`src/rtl/mem_access_ctrl.sv`:
```
// MEM-stage data-memory access controller: issues aligned req/ack accesses,
// builds store byte-enables, aligns load data and registers the MEM/WB result.
module mem_access_ctrl #(
  parameter int unsigned TIMEOUT = 16
) (
  input  logic        clk,
  input  logic        Reset,
  input  logic        Valid_in,
  input  logic [31:0] ALUShift_out_in,
  input  logic [31:0] StoreData_in,
  input  logic        MemWr_in,
  input  logic        MemtoReg_in,
  input  logic [1:0]  LoadType_in,
  input  logic        LoadSign_in,
  input  logic        RegWr_in,
  input  logic        Exception_in,
  input  logic [4:0]  Rd_in,
  output logic        Stall_out,
  output logic        mem_req,
  output logic        mem_we,
  output logic [31:0] mem_addr,
  output logic [3:0]  mem_be,
  output logic [31:0] mem_wdata,
  input  logic        mem_ack,
  input  logic [31:0] mem_rdata,
  output logic        Valid_out,
  output logic [31:0] WbData_out,
  output logic [4:0]  Rd_out,
  output logic        RegWr_out,
  output logic        Exception_out,
  output logic        AddrErr_out,
  output logic        BusErr_out
);

  localparam int unsigned CNT_W = (TIMEOUT > 2) ? $clog2(TIMEOUT) : 1;

  typedef enum logic [0:0] {S_IDLE = 1'b0, S_WAIT = 1'b1} state_t;

  state_t           r_state;
  state_t           w_next;
  logic [CNT_W-1:0] r_cnt;
  logic [4:0]       r_rd;
  logic             r_regwr;
  logic [1:0]       r_lt;
  logic             r_sign;
  logic [1:0]       r_off;

  logic        w_half;
  logic        w_byte;
  logic        w_word;
  logic        w_memop;
  logic        w_misal;
  logic        w_ok;
  logic        w_last;
  logic [3:0]  w_be;
  logic [31:0] w_wdata;
  logic [7:0]  w_ld_byte;
  logic [15:0] w_ld_half;
  logic [31:0] w_load;

  // Access classification of the instruction sitting in EX/MEM
  assign w_half  = (LoadType_in == 2'b01);
  assign w_byte  = (LoadType_in == 2'b10);
  assign w_word  = ~(w_half | w_byte);
  assign w_memop = Valid_in & (MemWr_in | MemtoReg_in);
  assign w_misal = (w_half & ALUShift_out_in[0]) | (w_word & (|ALUShift_out_in[1:0]));
  assign w_ok    = w_memop & ~w_misal & ~Exception_in;
  assign w_last  = (r_cnt == CNT_W'(TIMEOUT - 1));

  // Store lane steering; loads drive no byte enables
  always_comb begin
    w_be    = 4'b0000;
    w_wdata = 32'h0;
    if (MemWr_in) begin
      if (w_byte) begin
        w_be    = 4'b0001 << ALUShift_out_in[1:0];
        w_wdata = {4{StoreData_in[7:0]}};
      end else if (w_half) begin
        w_be    = 4'b0011 << ALUShift_out_in[1:0];
        w_wdata = {2{StoreData_in[15:0]}};
      end else begin
        w_be    = 4'b1111;
        w_wdata = StoreData_in;
      end
    end
  end

  // Little-endian load extraction using the captured offset and size
  always_comb begin
    w_ld_byte = mem_rdata[{r_off, 3'b000} +: 8];
    w_ld_half = mem_rdata[{r_off[1], 4'b0000} +: 16];
    case (r_lt)
      2'b10:   w_load = {{24{r_sign & w_ld_byte[7]}}, w_ld_byte};
      2'b01:   w_load = {{16{r_sign & w_ld_half[15]}}, w_ld_half};
      default: w_load = mem_rdata;
    endcase
  end

  always_ff @(posedge clk or negedge Reset) begin
    if (!Reset) r_state <= S_IDLE;
    else        r_state <= w_next;
  end

  always_comb begin
    w_next = r_state;
    case (r_state)
      S_IDLE:  if (w_ok) w_next = S_WAIT;
      S_WAIT:  if (mem_ack || w_last) w_next = S_IDLE;
      default: w_next = S_IDLE;
    endcase
  end

  // Stall drops in the completion cycle so upstream advances on the retiring edge
  always_comb begin
    Stall_out = 1'b0;
    case (r_state)
      S_IDLE:  Stall_out = w_ok;
      S_WAIT:  Stall_out = ~mem_ack & ~w_last;
      default: Stall_out = 1'b0;
    endcase
  end

  always_ff @(posedge clk or negedge Reset) begin
    if (!Reset) begin
      mem_req       <= 1'b0;
      mem_we        <= 1'b0;
      mem_addr      <= 32'h0;
      mem_be        <= 4'h0;
      mem_wdata     <= 32'h0;
      Valid_out     <= 1'b0;
      WbData_out    <= 32'h0;
      Rd_out        <= 5'h0;
      RegWr_out     <= 1'b0;
      Exception_out <= 1'b0;
      AddrErr_out   <= 1'b0;
      BusErr_out    <= 1'b0;
      r_cnt         <= '0;
      r_rd          <= 5'h0;
      r_regwr       <= 1'b0;
      r_lt          <= 2'b00;
      r_sign        <= 1'b0;
      r_off         <= 2'b00;
    end else begin
      Valid_out   <= 1'b0;
      AddrErr_out <= 1'b0;
      BusErr_out  <= 1'b0;
      case (r_state)
        S_IDLE: begin
          if (w_ok) begin
            mem_req   <= 1'b1;
            mem_we    <= MemWr_in;
            mem_addr  <= {ALUShift_out_in[31:2], 2'b00};
            mem_be    <= w_be;
            mem_wdata <= w_wdata;
            r_rd      <= Rd_in;
            r_regwr   <= RegWr_in;
            r_lt      <= LoadType_in;
            r_sign    <= LoadSign_in;
            r_off     <= ALUShift_out_in[1:0];
            r_cnt     <= '0;
          end else if (Valid_in) begin
            Valid_out     <= 1'b1;
            WbData_out    <= ALUShift_out_in;
            Rd_out        <= Rd_in;
            Exception_out <= Exception_in;
            AddrErr_out   <= w_memop & w_misal & ~Exception_in;
            RegWr_out     <= RegWr_in & ~(w_memop & w_misal) & ~Exception_in;
          end
        end
        S_WAIT: begin
          r_cnt <= r_cnt + CNT_W'(1);
          // Ack takes priority over a coinciding timeout
          if (mem_ack) begin
            mem_req       <= 1'b0;
            Valid_out     <= 1'b1;
            Rd_out        <= r_rd;
            Exception_out <= 1'b0;
            if (mem_we) begin
              WbData_out <= {mem_addr[31:2], r_off};
              RegWr_out  <= 1'b0;
            end else begin
              WbData_out <= w_load;
              RegWr_out  <= r_regwr;
            end
          end else if (w_last) begin
            mem_req       <= 1'b0;
            Valid_out     <= 1'b1;
            BusErr_out    <= 1'b1;
            WbData_out    <= {mem_addr[31:2], r_off};
            Rd_out        <= r_rd;
            RegWr_out     <= 1'b0;
            Exception_out <= 1'b0;
          end
        end
        default: ;
      endcase
    end
  end

endmodule

```
`config.mk`:
```
export PLATFORM = asap7
export DESIGN_NAME = mem_access_ctrl
export DESIGN_NICKNAME = d
export VERILOG_FILES = /design/src/rtl/mem_access_ctrl.sv
export SDC_FILE = /design/constraint.sdc
export NUM_CORES = 1
export LEC_CHECK = 0
export BUFFER_PORTS_ARGS = -buffer_cell BUFx4_ASAP7_75t_R
export CAP_MARGIN = 10
export CORE_MARGIN = 2
export CORE_UTILIZATION = 30
export CORNER = BC
export CTS_BUF_LIST = BUFx8_ASAP7_75t_R
export DETAILED_ROUTE_END_ITERATION = 10
export GPL_TIMING_DRIVEN = 0
export PLACE_DENSITY = 0.62
export SYNTH_ARGS = -nofsm -noshare
export SYNTH_HDL_FRONTEND = slang
export SYNTH_SLANG_ARGS = --single-unit
```
`constraint.sdc`:
```
# times in ps, capacitances in fF
create_clock -name clk -period 230 [get_ports clk]
set_input_delay 23 -clock clk [delete_from_list [all_inputs] [get_ports clk]]
set_output_delay 23 -clock clk [all_outputs]
set_load 0.5 [all_outputs]
```
==> results.md, run 1 <==
* Logic pwr share at 55.5%
* Largest net degree at the start of global routing at 127
* CORE AREA at 353 µm²
* Peak supply drop at 7740 µV
* Synth Warn # at 1
* Normalized max-slew margin at 14.7%
* Max Root-Sink Buffers at 2
* CP max stage cell: DFFASRHQNx1
* Clock tree from TritonCTS: built
* CP max FO at 10
* Worst EP arrival at 263 ps
* H-tree level count at 4
* RSZ-0062 raised after global routing: yes
* Worst R2R Setup Slack at 2 ps
* Die span in y at 23.0 µm
* Cell family with most CP delay: compound AO/OA/AOI/OAI gates
* RR Endpoint: WbData_out[0]
* CP required at 265 ps
* Worst Path Buf+Inv at 3
* Startpoint Class: flop
* DRC at 0
* First-pass GRT wire length at 5520 µm
* DIE WIDTH at 23.0 µm
* WS Path Type: flop to flop
* Routed Antenna Nets at 0
* Clk network pwr share at 15.3%
* Hold endpoint: Exception_out
* Grt M3 use at 15.7%
* Wirelength per Cell at 2.74 µm
* Max-cap violations at 0
* Initial Util at 30.8%
* Worst hold stages at 3
* Power density cells at 33600 nW/µm²
* Synth Cell Area at 109 µm²
* Final setup vio count at 0
* First drt pass iteration count at 6
* WL final at 3840 µm
* Grt M2 use at 18.8%
* Post-layout util at 42.5%
* Reg area at 47.8 µm²
* Status: completed
* Via count at 9946
* Clk Tree Root Cell: BUFx8
* GPL Wtd Cong at 0.592
* GRT Max-Usage Layer: M2
* Ant diodes at 0
* Switching part of the total power at 34.7%
* Pint at 0.00329 W
* CP Capture Type: flop
* FF-to-FF Start: r_cnt[2]
* Starting DRT DRC Count at 252
* CP Cell Sequence: OR4x1, AOI21x1, AOI21x1, AO21x2, INVx2, BUFx6f, BUFx12f, AND3x1, AO21x1
* Post-Place Setup Slack at -7.42 ps
* Post-synthesis cell type count at 30
* Mapped Cells at 826
* HPWL Detailed at 3010 µm
* HP Class: primary input to flop
* Slew of the pin with the lowest slew margin at 273 ps
* Crit path top cell by count: AOI21x1
* Final Hold Violating Endpoints at 0
* Total GRT Usage at 8.53%
* Setup Skew at 4.22 ps
* Syn_area_per_cell at 0.132 µm²
* Clock Latency Late Sink at 50 ps
* Std cell rows at 69
* DIE AREA at 531 µm²
* Clk sinks at 126
* GRT overflow at 0
* Routed vias/inst at 7.10
* Hold_sp: Exception_in
* Slew Limit Fails at 0
* Final period util at 99.2%
* Worst path max stage delay at 51 ps
* Fin worst setup slack at 1.90 ps
* Final nets at 1361
* Leak at 76.0 nW
* Vias in the first global route at 8894
* Max Clock Freq at 4.38 GHz
* Switching pwr at 0.00175 W
* Fin crit period at 228 ps
* Sequential-to-total area share from yosys stat at 43.9%
* Fillers at 1887
* Area growth from synthesis to layout at 38.0%
* Worst Reg2Reg Path Length in Cells at 9
* Sequential group share of total power at 29.1%
* Area occupied by multi-input gates at 49.6 µm²
* Worst-path clk slew at 14 ps
* Buffers on Ports at 221
* #FFs+latches synth at 126
* Cts bufs inserted at 17
* IO Pins at 225
* GR Util M4 at 4.86%
* Share of cells above drive strength 1 at 41.1%
==> flip-flops by register name, indices dropped and copies added, names as in the netlist, 2 cells and up <==
name / count
mem_be: 4
r_lt: 2
mem_addr: 30
WbData_out: 32
mem_wdata: 32
Rd_out: 5
r_rd: 5
r_off: 2
r_cnt: 4
==> area by class of cell <==
type / instances / area share, %
inverters: 131 / 3.87
plain buffers: 67 / 3.72
clock buffers: 19 / 2.22
well taps: 138 / 2.68
clock inverters: 13 / 0.856
flip-flops and latches: 126 / 31.9
tie cells: 128 / 3.73
multi-input cells: 499 / 33.1
repair buffers: 279 / 18.0
==> cells by family (layout without fill, tap and decap cells) <==
logic type | after synthesis | in the layout | synth area share (%)
AND/OR/NAND/NOR | 175 | 175 | 14.1
flip-flops | 126 | 126 | 43.9
XOR/XNOR | 1 | 1 | 0.148
other | 2 | 128 | 0.0805
buffers and inverters | 199 | 509 | 10.3
AO/OA/AOI/OAI | 323 | 323 | 31.4
==> per-stage QoR <==
step	hold WS, ps	setup TNS (ps)	power, W	instances	cell area (µm²)
CTS	1.39	0	0.00502	1393	149
finish	2.61	0	0.00504	1400	150
global route	1.22	-7.13	0.00522	1400	150
floorplan	6.10	0	0.00322	952	114
global placement	39.2	-60.7	0.00420	1311	141
detailed placement	39.5	-46.3	0.00422	1311	141
==> Yosys cell counts <==
cell,count,area [µm²]
OR4x1,1,0.102
AO221x1,17,2.48
OAI22x1,1,0.146
OA22x2,10,1.46
AND2x2,38,3.32
BUFx6f,4,0.583
OA211x2,41,4.78
TIELOx1,1,0.0437
INVx4,1,0.0875
AO21x2,7,0.714
AOI21x1,7,0.816
AND3x1,68,5.95
OR2x2,8,0.700
DFFASRHQNx1,126,47.8
NOR2x1,2,0.175
INVx2,1,0.0583
OAI21x1,5,0.583
XNOR2x2,1,0.160
AOI221x1,1,0.204
BUFx2,63,4.59
TIEHIx1,1,0.0437
OR3x1,37,3.24
NAND2x1,20,1.75
OA21x2,31,3.16
INVx1,129,5.64
AO32x1,1,0.117
AO21x1,157,13.7
BUFx12f,1,0.262
AND4x1,1,0.102
AO22x1,45,5.90
==> how the worst max path moves through the flow <==
stage | startpoint | to | depth (start not counted)
2_1_floorplan | r_cnt[1] | WbData_out[11] | 9
3_3_place_gp | r_lt[1] | WbData_out[14] | 7
3_5_place_dp | r_lt[1] | WbData_out[14] | 7
4_1_cts | r_cnt[0] | WbData_out[0] | 10
5_1_grt | r_cnt[0] | WbData_out[0] | 10
6_report | r_cnt[2] | WbData_out[0] | 9
==> repair_timing <==
item | 4_1_cts | 5_1_grt
endpoints found under the setup margin | 13 | 17
setup buffers | 3 | 7
hold buffers | 48 | 0
pin swaps | 0 | 2
gates cloned | 0 | 0
gates resized for setup | 7 | 3
hold endpoints to repair | 48 | 0
==> metal layers <==
layer  wire length (µm)  share of wire (%)
M3                 1690                 44
M2                 1440                 37
M6                    0                  0
M5                  156                4.1
M4                  553                 14
M7                    0                  0
==> power by group through the flow <==
stage / Sequential (W) / Combinational (W) / Clock, W
floorplan: 0.00147 / 0.00175 / 0
global placement: 0.00149 / 0.00272 / 0
detailed placement: 0.00149 / 0.00272 / 0
CTS: 0.00147 / 0.00278 / 0.000777
global route: 0.00148 / 0.00293 / 0.000802
finish: 0.00147 / 0.00280 / 0.000771
==> tightest hold or removal path, delay by kind of cell <==
| family | cells | cell delay [ps] |
|---|---|---|
| AND/OR/NAND/NOR | 1 | 12 |
| AO/OA/AOI/OAI | 1 | 13 |
| buffers and inverters | 1 | 16 |
==> cells in the final DEF (no fill, tap or decap) <==
master and instances:
AND2x2 38, AND3x1 67, AND3x2 1, AND4x1 1, AO21x1 156, AO21x2 8, AO221x1 17, AO22x1 45
AO32x1 1, AOI21x1 7, AOI221x1 1, BUFx12f 2, BUFx2 107, BUFx3 12, BUFx4 221, BUFx6f 4
BUFx8 19, CKINVDCx5p33 1, DFFASRHQNx1 126, INVx1 128, INVx2 4, INVx3 4, INVx4 5, INVx5 2
NAND2x1 20, NOR2x1 2, OA211x2 41, OA21x2 31, OA22x2 10, OAI21x1 5, OAI22x1 1, OR2x2 8
OR3x1 37, OR4x1 1, TIEHIx1 126, TIELOx1 2, XNOR2x2 1
No activity file was read; power rests on OpenSTA's default activity.
==> run 2, diff against run 1 <==
--- a/config.mk
+++ b/config.mk
@@ -12,8 +12,9 @@
 export CORNER = BC
 export CTS_BUF_LIST = BUFx8_ASAP7_75t_R
 export DETAILED_ROUTE_END_ITERATION = 10
+export GPL_ROUTABILITY_DRIVEN = 0
 export GPL_TIMING_DRIVEN = 0
-export PLACE_DENSITY = 0.62
+export PLACE_DENSITY = 0.61
 export SYNTH_ARGS = -nofsm -noshare
 export SYNTH_HDL_FRONTEND = slang
 export SYNTH_SLANG_ARGS = --single-unit
==> results.md, run 2 (synthesis results as in run 1) <==
* Status: finished with violations
* Failing checks: negative setup slack
* Max Root-Sink Buffers at 2
* Final setup vio count at 8
* IO Pins at 225
* Via count at 10012
* Worst-path clk slew at 14 ps
* Starting DRT DRC Count at 244
* Final period util at 101%
* Slew Limit Fails at 0
* CP max FO at 10
* Area growth from synthesis to layout at 37.7%
* Hold Slack at 2.94 ps
* Initial Util at 30.8%
* DIE AREA at 531 µm²
* Max-cap violations at 0
* WL final at 3910 µm
* RSZ-0062 raised after global routing: yes
* Routed Antenna Nets at 0
* Total GRT Usage at 8.69%
* Fin area at 150 µm²
* Slew of the pin with the lowest slew margin at 289 ps
* CP required at 265 ps
* Peak supply drop at 7190 µV
* First-pass GRT wire length at 5630 µm
* First drt pass iteration count at 4
* Std cell rows at 69
* Post-Layout Cell Count at 1399
* Power density cells at 33700 nW/µm²
* Buffers on Ports at 221
* HPWL Detailed at 3010 µm
* Clk sinks at 126
* Clock Latency Late Sink at 50 ps
* WS Path Type: flop to flop
* Post-Place Setup Slack at -10.6 ps
* Fillers at 1890
* Placed insts at 1311
* Setup Skew at 3.75 ps
* Clk Tree Root Cell: BUFx8
* Commonest cells after routing, fill and taps aside: BUFx4 (221), AO21x1 (156), INVx1 (129), DFFASRHQNx1 (126), TIEHIx1 (126)
* Fin crit period at 232 ps
* Worst EP arrival at 267 ps
* Largest net degree at the start of global routing at 127
* Die span in y at 23.0 µm
* GRT overflow at 0
* CP Capture Type: flop
* Final nets at 1361
* Normalized max-slew margin at 9.63%
* HP Class: primary input to flop
* Fin worst setup slack at -1.90 ps
* Clock tree from TritonCTS: built
* Placed Instance Area at 141 µm²
* Startpoint Class: flop
* Cts bufs inserted at 17
* Commonest non-fill, non-tap cell in the layout: BUFx4
* Setup Total Neg Slack at -9.53 ps
* Share of cells above drive strength 1 at 41.2%
* CORE AREA at 353 µm²
* Wirelength per Cell at 2.79 µm
* Vias in the first global route at 8933
* Final Hold Violating Endpoints at 0
* Leak at 75.9 nW
* Max Clock Freq at 4.31 GHz
* DRC at 0
* H-tree level count at 4
* Routed vias/inst at 7.16
* Ant diodes at 0
* Largest registers: WbData_out x32, mem_wdata x32, mem_addr x30
* DIE WIDTH at 23.0 µm
==> run 2: area by class of cell <==
| class | count | area [µm²] | area share, % |
|---|---|---|---|
| buffer | 67 | 5.47 | 3.65 |
| clock buffer | 20 | 3.50 | 2.34 |
| clock inverter | 11 | 0.816 | 0.545 |
| inverter | 131 | 5.80 | 3.88 |
| multi-input combinational | 499 | 49.7 | 33.2 |
| sequential | 126 | 47.8 | 31.9 |
| tap | 138 | 4.02 | 2.69 |
| tie | 128 | 5.60 | 3.74 |
| timing repair buffer | 279 | 27.0 | 18.1 |
==> run 2: metrics by stage <==
stage	utilization [%]	total power, W
after floorplan	-	0.00322
after global placement	39.9	0.00421
after detailed placement	39.9	0.00422
after CTS	42.1	0.00502
after global routing	42.4	0.00524
final	42.4	0.00505
==> run 2: worst paths after layout <==
kind / slack [ps] / startpoint / endpoint / cells after the start
setup reg to reg: -2 / r_cnt[0] / WbData_out[12] / 10
hold / removal: 3 / ALUShift_out_in[15] / mem_addr[15] / 3
min in group asynchronous: 5 / Reset / mem_addr[10] / 1
setup / recovery: -2 / r_cnt[0] / WbData_out[12] / 10
hold reg to reg: 40 / Rd_out[4] / Rd_out[4] / 1
max in group asynchronous: 146 / Reset / mem_wdata[12] / 1
==> run 2: layer usage <==
metal / share of wire [%] / up-vias / global-route usage [%] / routed length, µm
M6: 0 / 0 / 0 / 0
M5: 2.8 / 0 / 1.98 / 110
M2: 37 / 5497 / 19.0 / 1430
M3: 45 / 835 / 16.2 / 1750
M7: 0 / - / 0 / 0
M1: - / 3572 / - / -
M4: 16 / 108 / 5.50 / 610
==> run 2: power by group <==
part	internal [W]	switching (W)	total, W
sequential	0.00132	0.000148	0.00147
clock	0.000414	0.000345	0.000758
combinational	0.00157	0.00125	0.00282
total	0.00331	0.00174	0.00505
==> run 2: worst max-delay path, stage by stage, from the launching register on <==
cell and delay [ps]:
DFFASRHQNx1 43, BUFx6f 17, OR4x1 29, AOI21x1 15, AOI21x1 8, AO21x2 24, INVx2 13, BUFx6f 16
BUFx6f 15, OA211x2 20, AO21x2 12
==> run 2: what timing repair did <==
| item | CTS | global route |
|---|---|---|
| setup buffers | 3 | 7 |
| hold buffers | 47 | 0 |
| pin swaps | 0 | 3 |
| gates resized for setup | 7 | 6 |
| endpoints found under the hold margin | 47 | 0 |
| cloned | 0 | 1 |
| endpoints found under the setup margin | 21 | 17 |
==> run 3, diff against run 2 <==
--- a/config.mk
+++ b/config.mk
@@ -6,8 +6,7 @@
 export NUM_CORES = 1
 export LEC_CHECK = 0
 export BUFFER_PORTS_ARGS = -buffer_cell BUFx4_ASAP7_75t_R
-export CAP_MARGIN = 10
-export CORE_MARGIN = 2
+export CORE_MARGIN = 0.75
 export CORE_UTILIZATION = 30
 export CORNER = BC
 export CTS_BUF_LIST = BUFx8_ASAP7_75t_R
@@ -15,6 +14,7 @@
 export GPL_ROUTABILITY_DRIVEN = 0
 export GPL_TIMING_DRIVEN = 0
 export PLACE_DENSITY = 0.61
+export SETUP_SLACK_MARGIN = 10.0
 export SYNTH_ARGS = -nofsm -noshare
 export SYNTH_HDL_FRONTEND = slang
 export SYNTH_SLANG_ARGS = --single-unit
==> results.md, run 3 (synthesis results as in run 1) <==
* DR WL M3 at 1680 µm
* CP required at 264 ps
* Vias in the first global route at 8785
* Post-Place Setup Slack at -7.29 ps
* Area growth from synthesis to layout at 37.3%
* Post-Layout Cell Count at 1390
* Commonest cells after routing, fill and taps aside: BUFx4 (220), AO21x1 (156), INVx1 (128), DFFASRHQNx1 (126), TIEHIx1 (126)
* IO Pins at 225
* CP max FO at 10
* Routed Antenna Nets at 0
* Placed insts at 1313
* Max-cap violations at 0
* Final Hold Violating Endpoints at 0
* CP max stage cell: DFFASRHQNx1
* Largest net degree at the start of global routing at 127
* Sequential group share of total power at 29.1%
* Area occupied by multi-input gates at 49.9 µm²
* Routed wl M4 at 466 µm
* Final period util at 96.3%
* Total GRT Usage at 10.1%
* DIE WIDTH at 20.5 µm
* Cts bufs inserted at 17
* Worst-path clk slew at 14 ps
* Pint at 0.00328 W
* Wirelength per Cell at 2.58 µm
* Startpoint Class: flop
* DIE AREA at 422 µm²
* CP Capture Type: flop
* Switching part of the total power at 34.8%
* Die span in y at 20.5 µm
* Clk sinks at 126
* RSZ-0062 raised after global routing: yes
* Fin worst setup slack at 8.45 ps
* DRC at 0
* Max Clock Freq at 4.51 GHz
* Clk network pwr share at 15.1%
* Ant diodes at 0
* HP Class: primary input to flop
* Worst Path Buf+Inv at 4
* Worst Setup SP: r_cnt[0]
* H-tree level count at 4
* Starting DRT DRC Count at 287
* Fillers at 1901
* CORE AREA at 359 µm²
* Placed Instance Area at 141 µm²
* Worst EP arrival at 256 ps
* Cell family with most CP delay: compound AO/OA/AOI/OAI gates
* Buffers on Ports at 221
* Power density cells at 33800 nW/µm²
* CP Cell Sequence: BUFx6f, OR4x1, AOI21x1, AOI21x1, AO21x2, INVx2, BUFx6f, BUFx6f, OA211x2, AO21x2
* Largest registers: WbData_out x32, mem_wdata x32, mem_addr x30
* Slew of the pin with the lowest slew margin at 292 ps
* Crit path top cell by count: BUFx6f
* Clock Latency Late Sink at 48 ps
* WS Path Type: flop to flop
* Via count at 9929
* Hold_sp: ALUShift_out_in[21]
* Overall power at 0.00504 W
* WL final at 3590 µm
* Slew Limit Fails at 0
* Normalized max-slew margin at 8.67%
* Post-layout util at 41.6%
* Commonest non-fill, non-tap cell in the layout: BUFx4
* DRT M2 WL at 1370 µm
* First-pass GRT wire length at 5260 µm
* Status: completed
* Max Root-Sink Buffers at 2
* Clock tree from TritonCTS: built
* HPWL Detailed at 2660 µm
* Fin area at 149 µm²
* Logic pwr share at 55.8%
* FF-to-FF Start: r_cnt[0]
* Reg area at 47.8 µm²
* First drt pass iteration count at 5
* Final setup vio count at 0
* Initial Util at 30.3%
* Switching pwr at 0.00175 W
* Worst path max stage delay at 43 ps
* Routed vias/inst at 7.14
* Leak at 76.2 nW
* Std cell rows at 70
* Final nets at 1349
* Fin crit period at 222 ps
* Peak supply drop at 7680 µV
* Clk Tree Root Cell: BUFx8
* GRT overflow at 0
* Share of cells above drive strength 1 at 40.7%
* Setup Skew at 3.81 ps
-- run 3: metrics by stage --
step                TNS (ps)  hold WS [ps]
finish                     0         0.994
detailed placement     -49.2          39.7
global placement       -44.8          39.3
global route               0        0.0965
CTS                        0        0.0541
floorplan                  0          6.10
-- run 3: tightest hold or removal path: stages --
cell	delay, ps
BUFx4	16
AND3x1	11
AO21x1	12
-- run 3: what timing repair did --
action                     CTS  global route
gates resized for setup     13             8
setup endpoints to repair   22            38
hold buffers                26             7
gates cloned                 0             0
hold endpoints to repair    26             7
setup buffers                7             6
pin swaps                    2             3
-- run 3: final cells by class --
type,instances,area share (%)
Multi-Input combinational cell,499,33.4
Sequential cell,126,32.0
Timing Repair Buffer,267,17.5
Inverter,131,3.91
Buffer,67,3.77
Tie cell,128,3.75
Tap cell,140,2.73
Clock buffer,18,2.11
Clock inverter,14,0.752
-- run 3: final timing paths --
path / to / slack [ps] / depth (start not counted)
worst max-delay path: WbData_out[13] / 8 / 10
worst min-delay path: mem_addr[21] / 1 / 3
worst max register to register: WbData_out[13] / 8 / 10
worst min register to register: Rd_out[0] / 39 / 1
max in group asynchronous: mem_wdata[9] / 144 / 1
min in group asynchronous: WbData_out[9] / 9 / 1
-- run 3: power by group through the flow --
stage	sequential [W]	combinational (W)	clock (W)
2_1_floorplan	0.00147	0.00175	0
3_3_place_gp	0.00148	0.00270	0
3_5_place_dp	0.00149	0.00271	0
4_1_cts	0.00147	0.00280	0.000763
5_1_grt	0.00148	0.00294	0.000787
6_report	0.00147	0.00281	0.000759
-- run 3: metal layers --
layer | vias up | global-route usage (%) | share of wire, %
M6 | 0 | 0 | 0
M4 | 109 | 4.52 | 13
M1 | 3549 | - | -
M7 | - | 0 | 0
M3 | 756 | 19.5 | 47
M5 | 0 | 2.01 | 2.3
M2 | 5515 | 23.6 | 38
